## src/rtl/ser2par_rx.sv

```systemverilog
// Serial-to-parallel receiver: start bit, WIDTH data bits LSB-first, stop bit,
// sampled on clk_en edges, with a valid/ready output handshake.
module ser2par_rx #(
  parameter int unsigned WIDTH = 8
) (
  input  logic             clk,
  input  logic             rst_n,
  input  logic             clk_en,
  input  logic             d_in,
  input  logic             ready,
  output logic [WIDTH-1:0] data,
  output logic             valid,
  output logic             busy,
  output logic             frame_err,
  output logic             overrun
);

  localparam int unsigned CNT_W = (WIDTH > 2) ? $clog2(WIDTH) : 1;

  typedef enum logic [1:0] {IDLE, DATA, STOP} state_t;

  state_t             state_q, state_d;
  logic [CNT_W-1:0]   cnt_q, cnt_d;
  logic [WIDTH-1:0]   shift_q, shift_d;
  logic [WIDTH-1:0]   data_q, data_d;
  logic               valid_q, valid_d;
  logic               busy_q, busy_d;
  logic               frame_err_q, frame_err_d;
  logic               overrun_q, overrun_d;

  // Next-state logic: the handshake runs every cycle, the frame FSM only on clk_en.
  always_comb begin
    state_d     = state_q;
    cnt_d       = cnt_q;
    shift_d     = shift_q;
    data_d      = data_q;
    valid_d     = valid_q;
    overrun_d   = overrun_q;
    frame_err_d = 1'b0;

    if (valid_q && ready) valid_d = 1'b0;

    if (clk_en) begin
      unique case (state_q)
        IDLE: begin
          if (!d_in) begin
            state_d = DATA;
            cnt_d   = '0;
          end
        end
        DATA: begin
          shift_d = {d_in, shift_q[WIDTH-1:1]};
          cnt_d   = cnt_q + CNT_W'(1);
          if (cnt_q == CNT_W'(WIDTH - 1)) state_d = STOP;
        end
        STOP: begin
          state_d = IDLE;
          if (d_in) begin
            // A word consumed on this same edge frees the slot for the new one.
            if (!valid_q || ready) begin
              data_d  = shift_q;
              valid_d = 1'b1;
            end else begin
              overrun_d = 1'b1;
            end
          end else begin
            frame_err_d = 1'b1;
          end
        end
        default: state_d = IDLE;
      endcase
    end

    busy_d = (state_d != IDLE);
  end

  always_ff @(posedge clk or negedge rst_n) begin
    if (!rst_n) begin
      state_q     <= IDLE;
      cnt_q       <= '0;
      shift_q     <= '0;
      data_q      <= '0;
      valid_q     <= 1'b0;
      busy_q      <= 1'b0;
      frame_err_q <= 1'b0;
      overrun_q   <= 1'b0;
    end else begin
      state_q     <= state_d;
      cnt_q       <= cnt_d;
      shift_q     <= shift_d;
      data_q      <= data_d;
      valid_q     <= valid_d;
      busy_q      <= busy_d;
      frame_err_q <= frame_err_d;
      overrun_q   <= overrun_d;
    end
  end

  assign data      = data_q;
  assign valid     = valid_q;
  assign busy      = busy_q;
  assign frame_err = frame_err_q;
  assign overrun   = overrun_q;

endmodule

```

## config.mk

```make
export PLATFORM = asap7
export DESIGN_NAME = ser2par_rx
export DESIGN_NICKNAME = d
export VERILOG_FILES = /design/src/rtl/ser2par_rx.sv
export SDC_FILE = /design/constraint.sdc
export NUM_CORES = 1
export LEC_CHECK = 0
export BUFFER_PORTS_ARGS = -buffer_cell BUFx2_ASAP7_75t_R
export CELL_PAD_IN_SITES_DETAIL_PLACEMENT = 1
export CELL_PAD_IN_SITES_GLOBAL_PLACEMENT = 1
export CORE_UTILIZATION = 45
export CORNER = WC
export DETAILED_ROUTE_END_ITERATION = 16
export GPL_TIMING_DRIVEN = 0
export PLACE_DENSITY = 0.84
export REMOVE_ABC_BUFFERS = 1
export SETUP_SLACK_MARGIN = 50.0
export SLEW_MARGIN = 20
export SYNTH_ARGS = -nofsm -noshare
export SYNTH_HDL_FRONTEND = slang
export SYNTH_SLANG_ARGS = --single-unit
```

## constraint.sdc

```tcl
# times in ps, capacitances in fF
create_clock -name clk -period 790 [get_ports clk]
set_input_delay 118.5 -clock clk [delete_from_list [all_inputs] [get_ports clk]]
set_output_delay 118.5 -clock clk [all_outputs]
set_load 5 [all_outputs]
```

After elaboration in Yosys (flattened, before gate mapping)
Cells that the tools add are included.
{"block": "op_classes", "addsub": 1, "n_eq_ne": 4, "muxes": 14, "bitwise": 1, "reduce_logical": 10}
{"cell": "1-bit 2-to-1 mux", "n": 8}
{"cell": "4-bit AND reduction", "n": 2}
{"cell": "2-bit 2-to-1 mux", "n": 3}
{"cell": "3-bit one-hot mux with 2 select lines", "n": 1}
{"cell": "2-bit one-hot mux with 2 select lines", "n": 1}
{"cell": "2-bit nonzero test", "n": 2}
{"cell": "3-bit by 1-bit adder with 3-bit output, second input constant", "n": 1}
{"cell": "3-bit equality test, second input constant", "n": 1}
{"cell": "3-bit 2-to-1 mux", "n": 1}
{"cell": "3-bit AND reduction", "n": 1}
{"cell": "2-bit by 1-bit equality test with 1-bit output, second input constant", "n": 1}
{"cell": "2-bit equality test, second input constant", "n": 1}
{"cell": "2-bit logical NOT", "n": 1}
{"cell": "2-bit != test, second input constant", "n": 1}
{"cell": "2-bit AND reduction", "n": 1}
{"cell": "1-bit logical AND", "n": 1}
{"cell": "1-bit logical NOT", "n": 1}
{"cell": "1-bit logical OR", "n": 1}
{"cell": "1-bit inverter", "n": 1}
{"block": "word_totals", "reg_bits": 25, "in_bits": 5}

Longest topological paths before layout
Gate-level depths: netlist (run 1).
{"block": "depth", "word_depth": 6, "mapped_depth": 5, "depth_no_buf": 3}

Least setup slack after synthesis (run 1)
Ideal clock, no wire load.
{"block": "synth_path", "path_type": "input -> register", "from": "input port clk_en", "to": "register shift_q[0]", "setup_ps": 34.2, "arrival_time_ps": 277.4, "required_ps": 755.8, "setup_slack_ps": 478.4, "cell_stages": 5, "n_path_buf": 2, "cell_sequence": "BUFx6f NAND2x2 BUFx3 OR3x1 OA21x2"}
{"block": "synth_between", "elab_chain_cells": 1}
{"element": "start, declared", "line": "8", "rtl": "input logic clk_en,"}
{"element": "2-bit AND reduction (no line)"}
{"element": "end signal, assigned", "line": "90", "rtl": "shift_q <= shift_d;"}
{"element": "end, declared", "line": "24", "rtl": "logic [WIDTH-1:0] shift_q, shift_d;"}
Every way passes these cells.
A chain may end at the register's enable or synchronous reset.

Worst setup path after layout (run 1)
{"block": "layout_path", "from": "register state_q[1]", "to": "register cnt_q[2]"}
{"block": "layout_between", "elab_chain_cells": 3}
{"element": "start, declared", "line": "22", "rtl": "state_t state_q, state_d;"}
{"element": "start signal, assigned", "line": "88", "rtl": "state_q <= state_d;"}
{"element": "2-bit by 1-bit equality test with 1-bit output / 2-bit logical NOT (equally long branches)", "line": "44", "rtl": "unique case (state_q)"}
{"element": "2-bit nonzero test (no line) / 2-bit != test (equally long branches)"}
{"element": "3-bit AND reduction (no line)"}
{"element": "end signal, assigned", "line": "89", "rtl": "cnt_q <= cnt_d;"}
{"element": "end, declared", "line": "23", "rtl": "logic [CNT_W-1:0] cnt_q, cnt_d;"}
Parallel ways exist; a longest one is shown, timed or not.

==> results.sh, run 1 <==
export IMPL_globalplace_congestion=0.492
export IMPL_synth_compound_gate_area_share_pct=14.1
export IMPL_worstSetupEndpointType="register"
export IMPL_placed_area_um2=20.8
export IMPL_setup_violations=0
export IMPL_clockRootBuffer="BUFx2"
export IMPL_ant_nets=0
export IMPL_crit_type="reg2reg"
export IMPL_tritoncts_clock_tree="built"
export IMPL_wl_per_cell_um=1.43
export IMPL_worst_setup_hold_path_clk_slew_ps=62
export IMPL_top_level_ports=17
export IMPL_most_common_layout_cells="28 x INVx1, 25 x DFFASRHQNx1, 25 x TIEHIx1, 20 x BUFx2, 18 x OA21x2"
export IMPL_drive_above_1_share_pct=28.1
export IMPL_max_slew_margin_rel_pct=29.2
export IMPL_clkLatencyLatePin_ps=72
export IMPL_synth_sequential_area_ratio_pct=53.1
export IMPL_cts_hold_buffers_added=0
export IMPL_timing_setup_tns_ps=0
export IMPL_ys_seq_elements=25
export IMPL_max_freq_mhz=2510
export IMPL_postLayoutSetupSlackWorst_ps=392
export IMPL_place_hpwl_um=228
export IMPL_largest_family_of_logic_cells_by_synthesized_area="simple AND/OR/NAND/NOR gates"
export IMPL_adder_and_majority_cell_fraction_of_the_synthesized_area_pct=0
export IMPL_vias_per_cell=5.85
export IMPL_layout_cells_most_common="INVx1"
export IMPL_p_leak_nw=181
export IMPL_final_hold_worst_slack_ps=59.5
export IMPL_worstPathRequired_ps=839
export IMPL_synth_xor_xnor_area_share_pct=0
export IMPL_grt_use_total_pct=5.60
export IMPL_antenna_cells=0
export IMPL_globalRouteOverflowTotal=0
export IMPL_dieHeight_um=8.30
export IMPL_synth_lib_cells_used_distinct=21
export IMPL_netlist_area_um2=17.8
export IMPL_ctsLongestPathBuffers=2
export IMPL_gate_count_post_synth=122
export IMPL_cts_htree_levels=1
export IMPL_worstHoldPathType="in2async"
export IMPL_largest_fanout_of_any_net_on_the_critical_path=17
export IMPL_grt_max_degree=26
export IMPL_design_core_area_um2=38.9
export IMPL_skew_ps=6.75
export IMPL_finalHoldViolations=0
export IMPL_place_port_buffers=16
export IMPL_postLayoutCellArea_um2=21.1
export IMPL_die_w_um=8.30
export IMPL_dr_pass1_iters=2
export IMPL_rsz0062_at_grt="no"
export IMPL_post_place_ws_ps=399
export IMPL_cts_setup_buffers=0
export IMPL_route_vias_total=1206
export IMPL_peak_supply_drop_mv=1.43
export IMPL_numClockSinks=25
export IMPL_post_cts_resized_instances=0
export IMPL_routed_wl_um=295
export IMPL_final_net_count=166
export IMPL_slew_violations=0
export IMPL_timing_max_cap_violations=0
export IMPL_timing_final_crit_period_ps=398
export IMPL_number_of_design_rule_violations_left_after_detail_routing=0
export IMPL_floorplan_initialDensity_pct=45.9
export IMPL_number_of_global_route_vias_before_repair=1145
export IMPL_synthesis_area_per_instance_um2=0.146
export IMPL_arr_time_crit_path_ps=447
export IMPL_row_count=23
export IMPL_synthSimpleGateAreaFrac_pct=22.5
export IMPL_power_density_relative_to_cell_area_mw_per_mm2=5840
export IMPL_ys_warn_count=1
export IMPL_layout_worst_path_cycle_share_pct=50.4
export IMPL_status="completed"
export IMPL_timing_worst_slew_pin_value_ps=227
export IMPL_area_growth_syn_to_layout_pct=18.4
export IMPL_critical_path_startpoint_type="register"
export IMPL_first_iter_violations=20
export IMPL_dieArea_um2=68.8
export IMPL_grt_pass1_wl_um=488
export IMPL_tritoncts_num_buffers=3
## power by group
group | internal [W] | switching [W] | total (W)
Sequential | 0.0000458 | 0.00000986 | 0.0000557
Combinational | 0.0000244 | 0.0000307 | 0.0000552
Clock | 0.00000403 | 0.00000835 | 0.0000124
## cell usage after synthesis
library cell | n | share of area (%)
AND2x2 | 1 | 0.49
AND4x1 | 3 | 1.7
AND5x1 | 1 | 0.65
AND5x2 | 1 | 1.6
AO21x1 | 5 | 2.5
AO32x1 | 1 | 0.65
BUFx2 | 1 | 0.41
BUFx3 | 4 | 2.0
BUFx6f | 1 | 0.82
DFFASRHQNx1 | 25 | 53
INVx1 | 28 | 6.9
NAND2x2 | 2 | 1.6
NAND3x1 | 1 | 0.90
NOR2x1 | 3 | 1.5
NOR2x2 | 1 | 0.82
OA21x2 | 18 | 10
OAI21x1 | 1 | 0.65
OR2x2 | 2 | 0.98
OR3x1 | 13 | 6.4
OR5x1 | 9 | 5.9
TIEHIx1 | 1 | 0.25
## registers in the layout, summed over array words and instances, names as in the netlist
name	flops
state_q	2
cnt_q	3
overrun	1
data	8
shift_q	8
busy	1
frame_err	1
valid	1
## final timing paths
kind | endpoint | cells after the start | startpoint | slack [ps]
worst min-delay path | shift_q[4] | 1 | rst_n | 59
worst min register to register | overrun | 2 | overrun | 100
min in group clk | frame_err | 3 | d_in | 75
worst max register to register | cnt_q[2] | 3 | state_q[1] | 392
worst max-delay path | cnt_q[2] | 3 | state_q[1] | 392
max in group asynchronous | state_q[0] | 1 | rst_n | 686
## cell type report
type	instances	area (um^2)
clock buffer	4	0.292
fill	270	17.8
inverter	28	1.22
multi-input combinational	62	6.53
sequential	25	9.48
tap	46	1.34
tie	25	1.09
timing repair buffer	16	1.17
## worst max-delay path, stage by stage, from the launching register on
cell,delay (ps)
DFFASRHQNx1,177
NAND2x2,73
OR5x1,90
NAND3x1,33
## cell families after synthesis
group / count (synthesis)
flip-flops: 25
buffers and inverters: 34
AND/OR/NAND/NOR: 37
other: 1
AO/OA/AOI/OAI: 25
## metrics by stage
stage          utilization (%)  instances  total power (W)
3_3_place_gp              53.6        202         0.000110
4_1_cts                   54.3        206         0.000124
6_report                  54.3        206         0.000123
5_1_grt                   54.3        206         0.000128
2_1_floorplan                -        140        0.0000995
3_5_place_dp              53.6        202         0.000112
## per-layer routing
layer  global-route usage (%)  part of all wire (%)  wire length [um]
M2                       11.6                    39               116
M3                       11.9                    52               152
M4                       1.59                   5.1                15
M5                       2.18                   3.7                11
M6                          0                     0                 0
M7                          0                     0                 0
Power figures use the tool's default switching activity.
==> run 2, diff against run 1 <==
==> constraint.sdc (replaced) <==
# times in ps, capacitances in fF
create_clock -name clk -period 400 [get_ports clk]
set_input_delay 60 -clock clk [delete_from_list [all_inputs] [get_ports clk]]
set_output_delay 60 -clock clk [all_outputs]
set_load 5 [all_outputs]
==> run 2 against run 1 <==
  * Clock skew barely moved
  * Clock power rose by 98%
  * Largest cell class unchanged
  * Via count rose by 0.58%
  * Critical endpoint is now valid
  * Non-clock buffer count rose by 3
  * Sequential power rose by 83%
  * Die area did not move
  * First-iteration DRC count rose by 20%
  * Clock-buffer cell count did not move
  * Final cell count rose by 1.5%
  * Highest routed layer unchanged
  * Routed wire length rose by 2.0%
  * Largest power group is now combinational logic
==> results.sh, run 2 (synthesis results as in run 1) <==
export IMPL_status="completed"
export IMPL_setup_violations=0
export IMPL_worstPathRequired_ps=340
export IMPL_vias_per_cell=5.80
export IMPL_cts_hold_buffers_added=0
export IMPL_peak_supply_drop_mv=2.91
export IMPL_grt_max_degree=26
export IMPL_final_net_count=169
export IMPL_grt_pass1_wl_um=501
export IMPL_timing_final_crit_period_ps=319
export IMPL_dieArea_um2=68.8
export IMPL_placed_area_um2=20.8
export IMPL_arr_time_crit_path_ps=259
export IMPL_dr_max_layer_used="M5"
export IMPL_row_count=23
export IMPL_m3_wire_length_um=157
export IMPL_first_iter_violations=24
export IMPL_layout_cells_most_common="INVx1"
export IMPL_area_growth_syn_to_layout_pct=20.4
export IMPL_place_hpwl_um=228
export IMPL_antenna_cells=0
export IMPL_postLayoutCellArea_um2=21.5
export IMPL_post_place_ws_ps=8.86
export IMPL_clockRootBuffer="BUFx2"
export IMPL_timing_max_cap_violations=0
export IMPL_routed_wl_um=301
export IMPL_finalHoldViolations=0
export IMPL_route_vias_total=1213
export IMPL_dr_pass1_iters=2
export IMPL_globalRouteOverflowTotal=0
export IMPL_wl_m4_um=16
export IMPL_layout_worst_path_cycle_share_pct=79.7
export IMPL_tritoncts_num_buffers=3
export IMPL_numClockSinks=25
export IMPL_slew_violations=0
export IMPL_worstHoldPathType="in2async"
export IMPL_place_port_buffers=16
export IMPL_fillCellCount=268
export IMPL_rsz0062_at_grt="no"
export IMPL_power_density_relative_to_cell_area_mw_per_mm2=11600
export IMPL_crit_type="reg2out"
export IMPL_wl_m2_um=116
export IMPL_ant_nets=0
export IMPL_post_route_util_pct=55.2
export IMPL_p_leak_nw=188
export IMPL_cts_htree_levels=1
export IMPL_tritoncts_clock_tree="built"
export IMPL_number_of_design_rule_violations_left_after_detail_routing=0
export IMPL_grt_use_total_pct=5.76
export IMPL_clkLatencyLatePin_ps=73
export IMPL_max_freq_mhz=3140
export IMPL_number_of_global_route_vias_before_repair=1164
export IMPL_max_slew_margin_rel_pct=48.1
export IMPL_most_common_layout_cells="28 x INVx1, 25 x DFFASRHQNx1, 25 x TIEHIx1, 21 x BUFx2, 18 x OA21x2"
export IMPL_floorplan_initialDensity_pct=45.9
export IMPL_dieHeight_um=8.30
export IMPL_wl_per_cell_um=1.44
export IMPL_timing_worst_slew_pin_value_ps=166
export IMPL_worst_setup_hold_path_clk_slew_ps=63
export IMPL_postLayoutSetupSlackWorst_ps=81.3
export IMPL_largest_fanout_of_any_net_on_the_critical_path=3
export IMPL_seq_area_um2=9.48
export IMPL_die_w_um=8.30
export IMPL_critical_path_startpoint_type="register"
export IMPL_worstSetupEndpointType="primary output"
export IMPL_ctsLongestPathBuffers=2
export IMPL_design_core_area_um2=38.9
export IMPL_drive_above_1_share_pct=29.4
export IMPL_skew_ps=6.76
export IMPL_globalplace_congestion=0.492
export IMPL_timing_setup_tns_ps=0
export IMPL_top_level_ports=17
export IMPL_multi_input_gate_area_um2=6.53
==> run 2: final timing paths <==
kind                             from         end  slack [ps]  depth (start not counted)
setup reg to reg           state_q[1]     data[3]          88                          3
setup / recovery                valid       valid          81                          2
min in group clk                 d_in   frame_err          16                          3
hold reg to reg               overrun     overrun         100                          2
hold / removal                  rst_n    cnt_q[2]         0.7                          1
max in group asynchronous       rst_n  state_q[0]         355                          1
==> run 2: timing repair <==
item / CTS / global route
endpoints found under the setup margin: 20 / 0
resized for setup: 0 / 0
setup buffers: 3 / 0
==> run 2: where the power goes <==
group	switching, W	total [W]	leakage, nW	internal (W)
Clock	0.0000167	0.0000246	3.77	0.00000796
Combinational	0.0000705	0.000124	125	0.0000531
Sequential	0.0000113	0.000102	59.5	0.0000904
Total	0.0000985	0.000250	188	0.000151
==> run 2: final cells by class <==
cell class	count	share of cell area (%)
clock buffers	4	1.36
inverters	28	5.70
multi-input cells	62	30.4
flip-flops and latches	25	44.1
well taps	46	6.24
tie cells	25	5.09
repair buffers	19	7.12
==> run 2: layer usage <==
| layer | up-vias | track usage (%) |
|---|---|---|
| M1 | 467 | - |
| M2 | 682 | 12.0 |
| M3 | 52 | 12.3 |
| M4 | 12 | 1.59 |
| M5 | 0 | 2.18 |
| M6 | 0 | 0 |
| M7 | - | 0 |
==> run 2: critical path, stage by stage (launching register included) <==
cell,delay (ps)
DFFASRHQNx1,120
INVx1,21
BUFx2,44
==> run 2: per-stage QoR <==
step	total power [W]	std cells	hold slack, ps
finish	0.000250	209	0.733
global route	0.000259	209	3.30
CTS	0.000251	209	3.59
detailed placement	0.000221	202	97.7
global placement	0.000218	202	96.7
floorplan	0.000196	140	31.8
==> run 3, diff against run 2 <==
--- a/config.mk
+++ b/config.mk
@@ -5,6 +5,7 @@
 export SDC_FILE = /design/constraint.sdc
 export NUM_CORES = 1
 export LEC_CHECK = 0
+export ABC_AREA = 1
 export BUFFER_PORTS_ARGS = -buffer_cell BUFx2_ASAP7_75t_R
 export CELL_PAD_IN_SITES_DETAIL_PLACEMENT = 1
 export CELL_PAD_IN_SITES_GLOBAL_PLACEMENT = 1
==> constraint.sdc (replaced) <==
# times in ps, capacitances in fF
create_clock -name clk -period 321 [get_ports clk]
set_input_delay 48.15 -clock clk [delete_from_list [all_inputs] [get_ports clk]]
set_output_delay 48.15 -clock clk [all_outputs]
set_load 5 [all_outputs]
==> run 3 against run 2 <==
  * Global-route usage grew 1.8 points
  * Setup slack worse by 73 ps
  * Register-to-register slack got worse by 79 ps
  * Core utilization rose by 11 points
  * First-iteration DRC count is 21% higher
  * Routed wire length up 38%
  * Cell area increased by 24%
  * Critical endpoint is now shift_q[2]
  * Critical path type is now reg2reg
  * Die area grew 5.5%
  * Combinational power is 22% lower
  * Largest power group is now registers
  * Worst hold slack better by 9.6 ps
  * Final cell count is 19% higher
  * Via count is 13% higher
==> results.sh, run 3 <==
export IMPL_clkLatencyLatePin_ps=76
export IMPL_ys_top_cells_by_count="29 x INVx1, 25 x DFFASRHQNx1, 14 x NAND2x1, 13 x NOR2x1"
export IMPL_ys_dominant_reg_cell="DFFASRHQNx1"
export IMPL_route_vias_total=1370
export IMPL_first_iter_violations=29
export IMPL_worstHoldPathType="in2async"
export IMPL_area_growth_syn_to_layout_pct=39.8
export IMPL_instances_no_fill=249
export IMPL_design_core_area_um2=40.2
export IMPL_status="completed"
export IMPL_p_int_w=0.000143
export IMPL_post_route_util_pct=66.5
export IMPL_ys_warn_count=1
export IMPL_arr_time_crit_path_ps=364
export IMPL_clockRootBuffer="BUFx2"
export IMPL_peak_supply_drop_mv=3.47
export IMPL_rsz0062_at_grt="yes"
export IMPL_dr_max_layer_used="M5"
export IMPL_worstPathRequired_ps=373
export IMPL_synthDominantCellAreaShare_pct=49.5
export IMPL_row_count=23
export IMPL_routed_wl_um=416
export IMPL_die_w_um=8.52
export IMPL_skew_ps=9.28
export IMPL_grt_use_total_pct=7.58
export IMPL_dieHeight_um=8.52
export IMPL_wl_m4_um=33
export IMPL_gate_count_post_synth=129
export IMPL_worst_setup_hold_path_clk_slew_ps=70
export IMPL_ctsLongestPathBuffers=2
export IMPL_p_leak_nw=285
export IMPL_final_net_count=209
export IMPL_number_of_global_route_vias_before_repair=1331
export IMPL_synth_async_sr_flop_share_pct=100
export IMPL_top_level_ports=17
export IMPL_ys_seq_elements=25
export IMPL_dieArea_um2=72.6
export IMPL_tritoncts_clock_tree="built"
export IMPL_drive_above_1_share_pct=37.4
export IMPL_timing_max_cap_violations=0
export IMPL_timing_setup_tns_ps=0
export IMPL_crit_type="reg2reg"
export IMPL_antenna_cells=0
export IMPL_slew_violations=0
export IMPL_tritoncts_num_buffers=3
export IMPL_timing_worst_slew_pin_value_ps=175
export IMPL_synthTopCellsByArea="DFFASRHQNx1 50%, NAND3x1 8.4%, INVx1 6.6%"
export IMPL_place_port_buffers=16
export IMPL_timing_final_crit_period_ps=312
export IMPL_critical_path_startpoint_type="register"
export IMPL_cts_htree_levels=1
export IMPL_placed_area_um2=22.3
export IMPL_power_net_switching_w=0.0000908
export IMPL_netlist_area_um2=19.1
export IMPL_dr_pass1_iters=3
export IMPL_postLayoutCellArea_um2=26.8
export IMPL_synth_sequential_area_ratio_pct=49.5
export IMPL_synthesis_area_per_instance_um2=0.148
export IMPL_most_common_layout_cells="25 x DFFASRHQNx1, 25 x TIEHIx1, 24 x BUFx2, 20 x INVx1"
export IMPL_final_hold_worst_slack_ps=10.3
export IMPL_grt_pass1_wl_um=669
export IMPL_worstSetupEndpointType="register"
export IMPL_share_seq_of_total_power_pct=41.5
export IMPL_synth_most_common_cell="INVx1"
export IMPL_synth_top_area_cell="DFFASRHQNx1"
export IMPL_largest_fanout_of_any_net_on_the_critical_path=8
export IMPL_finalHoldViolations=0
export IMPL_wl_m2_um=148
export IMPL_ant_nets=0
export IMPL_power_clock_fraction_pct=17.1
export IMPL_max_freq_mhz=3200
export IMPL_vias_per_cell=5.50
export IMPL_power_density_relative_to_cell_area_mw_per_mm2=8740
export IMPL_share_comb_of_total_power_pct=41.4
export IMPL_swShare_pct=38.8
export IMPL_grt_max_degree=26
export IMPL_max_slew_margin_rel_pct=45.3
export IMPL_floorplan_initialDensity_pct=47.6
export IMPL_numClockSinks=25
export IMPL_synth_lib_cells_used_distinct=18
export IMPL_place_hpwl_um=233
export IMPL_layout_worst_path_cycle_share_pct=97.3
export IMPL_setup_violations=0
export IMPL_number_of_design_rule_violations_left_after_detail_routing=0
export IMPL_globalplace_congestion=0.489
export IMPL_globalRouteOverflowTotal=0
export IMPL_dp_cells=213
export IMPL_m3_wire_length_um=224
export IMPL_wl_per_cell_um=1.67
run 3: changes by cell type in the layout (fill, tap and decap cells not counted), moves of 6 or more:
cell | previous run | this run
OA21x2 | 18 | 2
OR3x1 | 13 | 0
NAND2x1 | 0 | 12
BUFx3 | 0 | 11
BUFx6f | 2 | 12
NAND3x1 | 1 | 10
NOR2x1 | 3 | 12
OAI21x1 | 1 | 10
OR5x1 | 9 | 0
INVx1 | 28 | 20
INVx2 | 0 | 6
NOR2x2 | 1 | 7
run 3: path summary, 6_finish.rpt:
kind	startpoint	to	slack (ps)	depth (start not counted)
max	state_q[1]	shift_q[2]	9	5
min	rst_n	shift_q[7]	10	2
max reg2reg	state_q[1]	shift_q[2]	9	5
min reg2reg	data[5]	data[5]	97	3
max in group asynchronous	rst_n	data[1]	262	2
min in group clk	ready	data[3]	14	4
run 3: routing by layer:
| layer | GRT usage, % | vias up |
|---|---|---|
| M1 | - | 516 |
| M2 | 16.2 | 767 |
| M3 | 16.8 | 76 |
| M4 | 2.19 | 11 |
| M5 | 1.43 | 0 |
| M6 | 0 | 0 |
| M7 | 0 | - |
run 3: final cells by class:
cell class	instances	area, um^2
fill	319	13.5
sequential	25	9.48
multi-input combinational	75	8.65
tap	46	1.34
clock buffer	4	0.423
timing repair buffer	44	4.24
tie	25	1.09
inverter	30	1.53
run 3: repair_timing:
item,in CTS,in global routing
endpoints found under the hold margin,26,0
endpoints found under the setup margin,36,36
cloned,4,0
pin swaps,22,17
resized for setup,44,10
hold buffers,2,0
setup buffers,19,7
run 3: per-stage QoR:
step                setup WS (ps)  total power [W]
floorplan                   -5.18         0.000160
global placement            -19.4         0.000171
detailed placement          -25.3         0.000173
CTS                          15.7         0.000228
global route                -1.90         0.000242
finish                       8.60         0.000234
run 3: kinds of logic (layout without fill, tap and decap cells):
kind of cell	count (synthesis)	after routing	share of synthesized area, %
AOI/OAI and AO/OA	25	25	13.5
DFF	25	25	49.5
and+or+nand+nor	45	49	26.9
buffers and inverters	32	78	9.06
xor gates and xnor gates	1	1	0.838
other	1	25	0.228
run 3: power groups by stage:
stage / combinational (W) / sequential, W / clock [W]
final: 0.0000968 / 0.0000970 / 0.0000401
after global routing: 0.000101 / 0.0000981 / 0.0000425
after CTS: 0.0000910 / 0.0000967 / 0.0000401
after detailed placement: 0.0000744 / 0.0000985 / 0
after global placement: 0.0000730 / 0.0000975 / 0
after floorplan: 0.0000632 / 0.0000964 / 0
run 3: worst max-delay path, cell delays in order, from the launching register on:
cell and delay [ps]:
DFFASRHQNx1 107, BUFx6f 40, NAND2x2 39, NOR2x2 51, NOR2x1 22, AO21x1 28
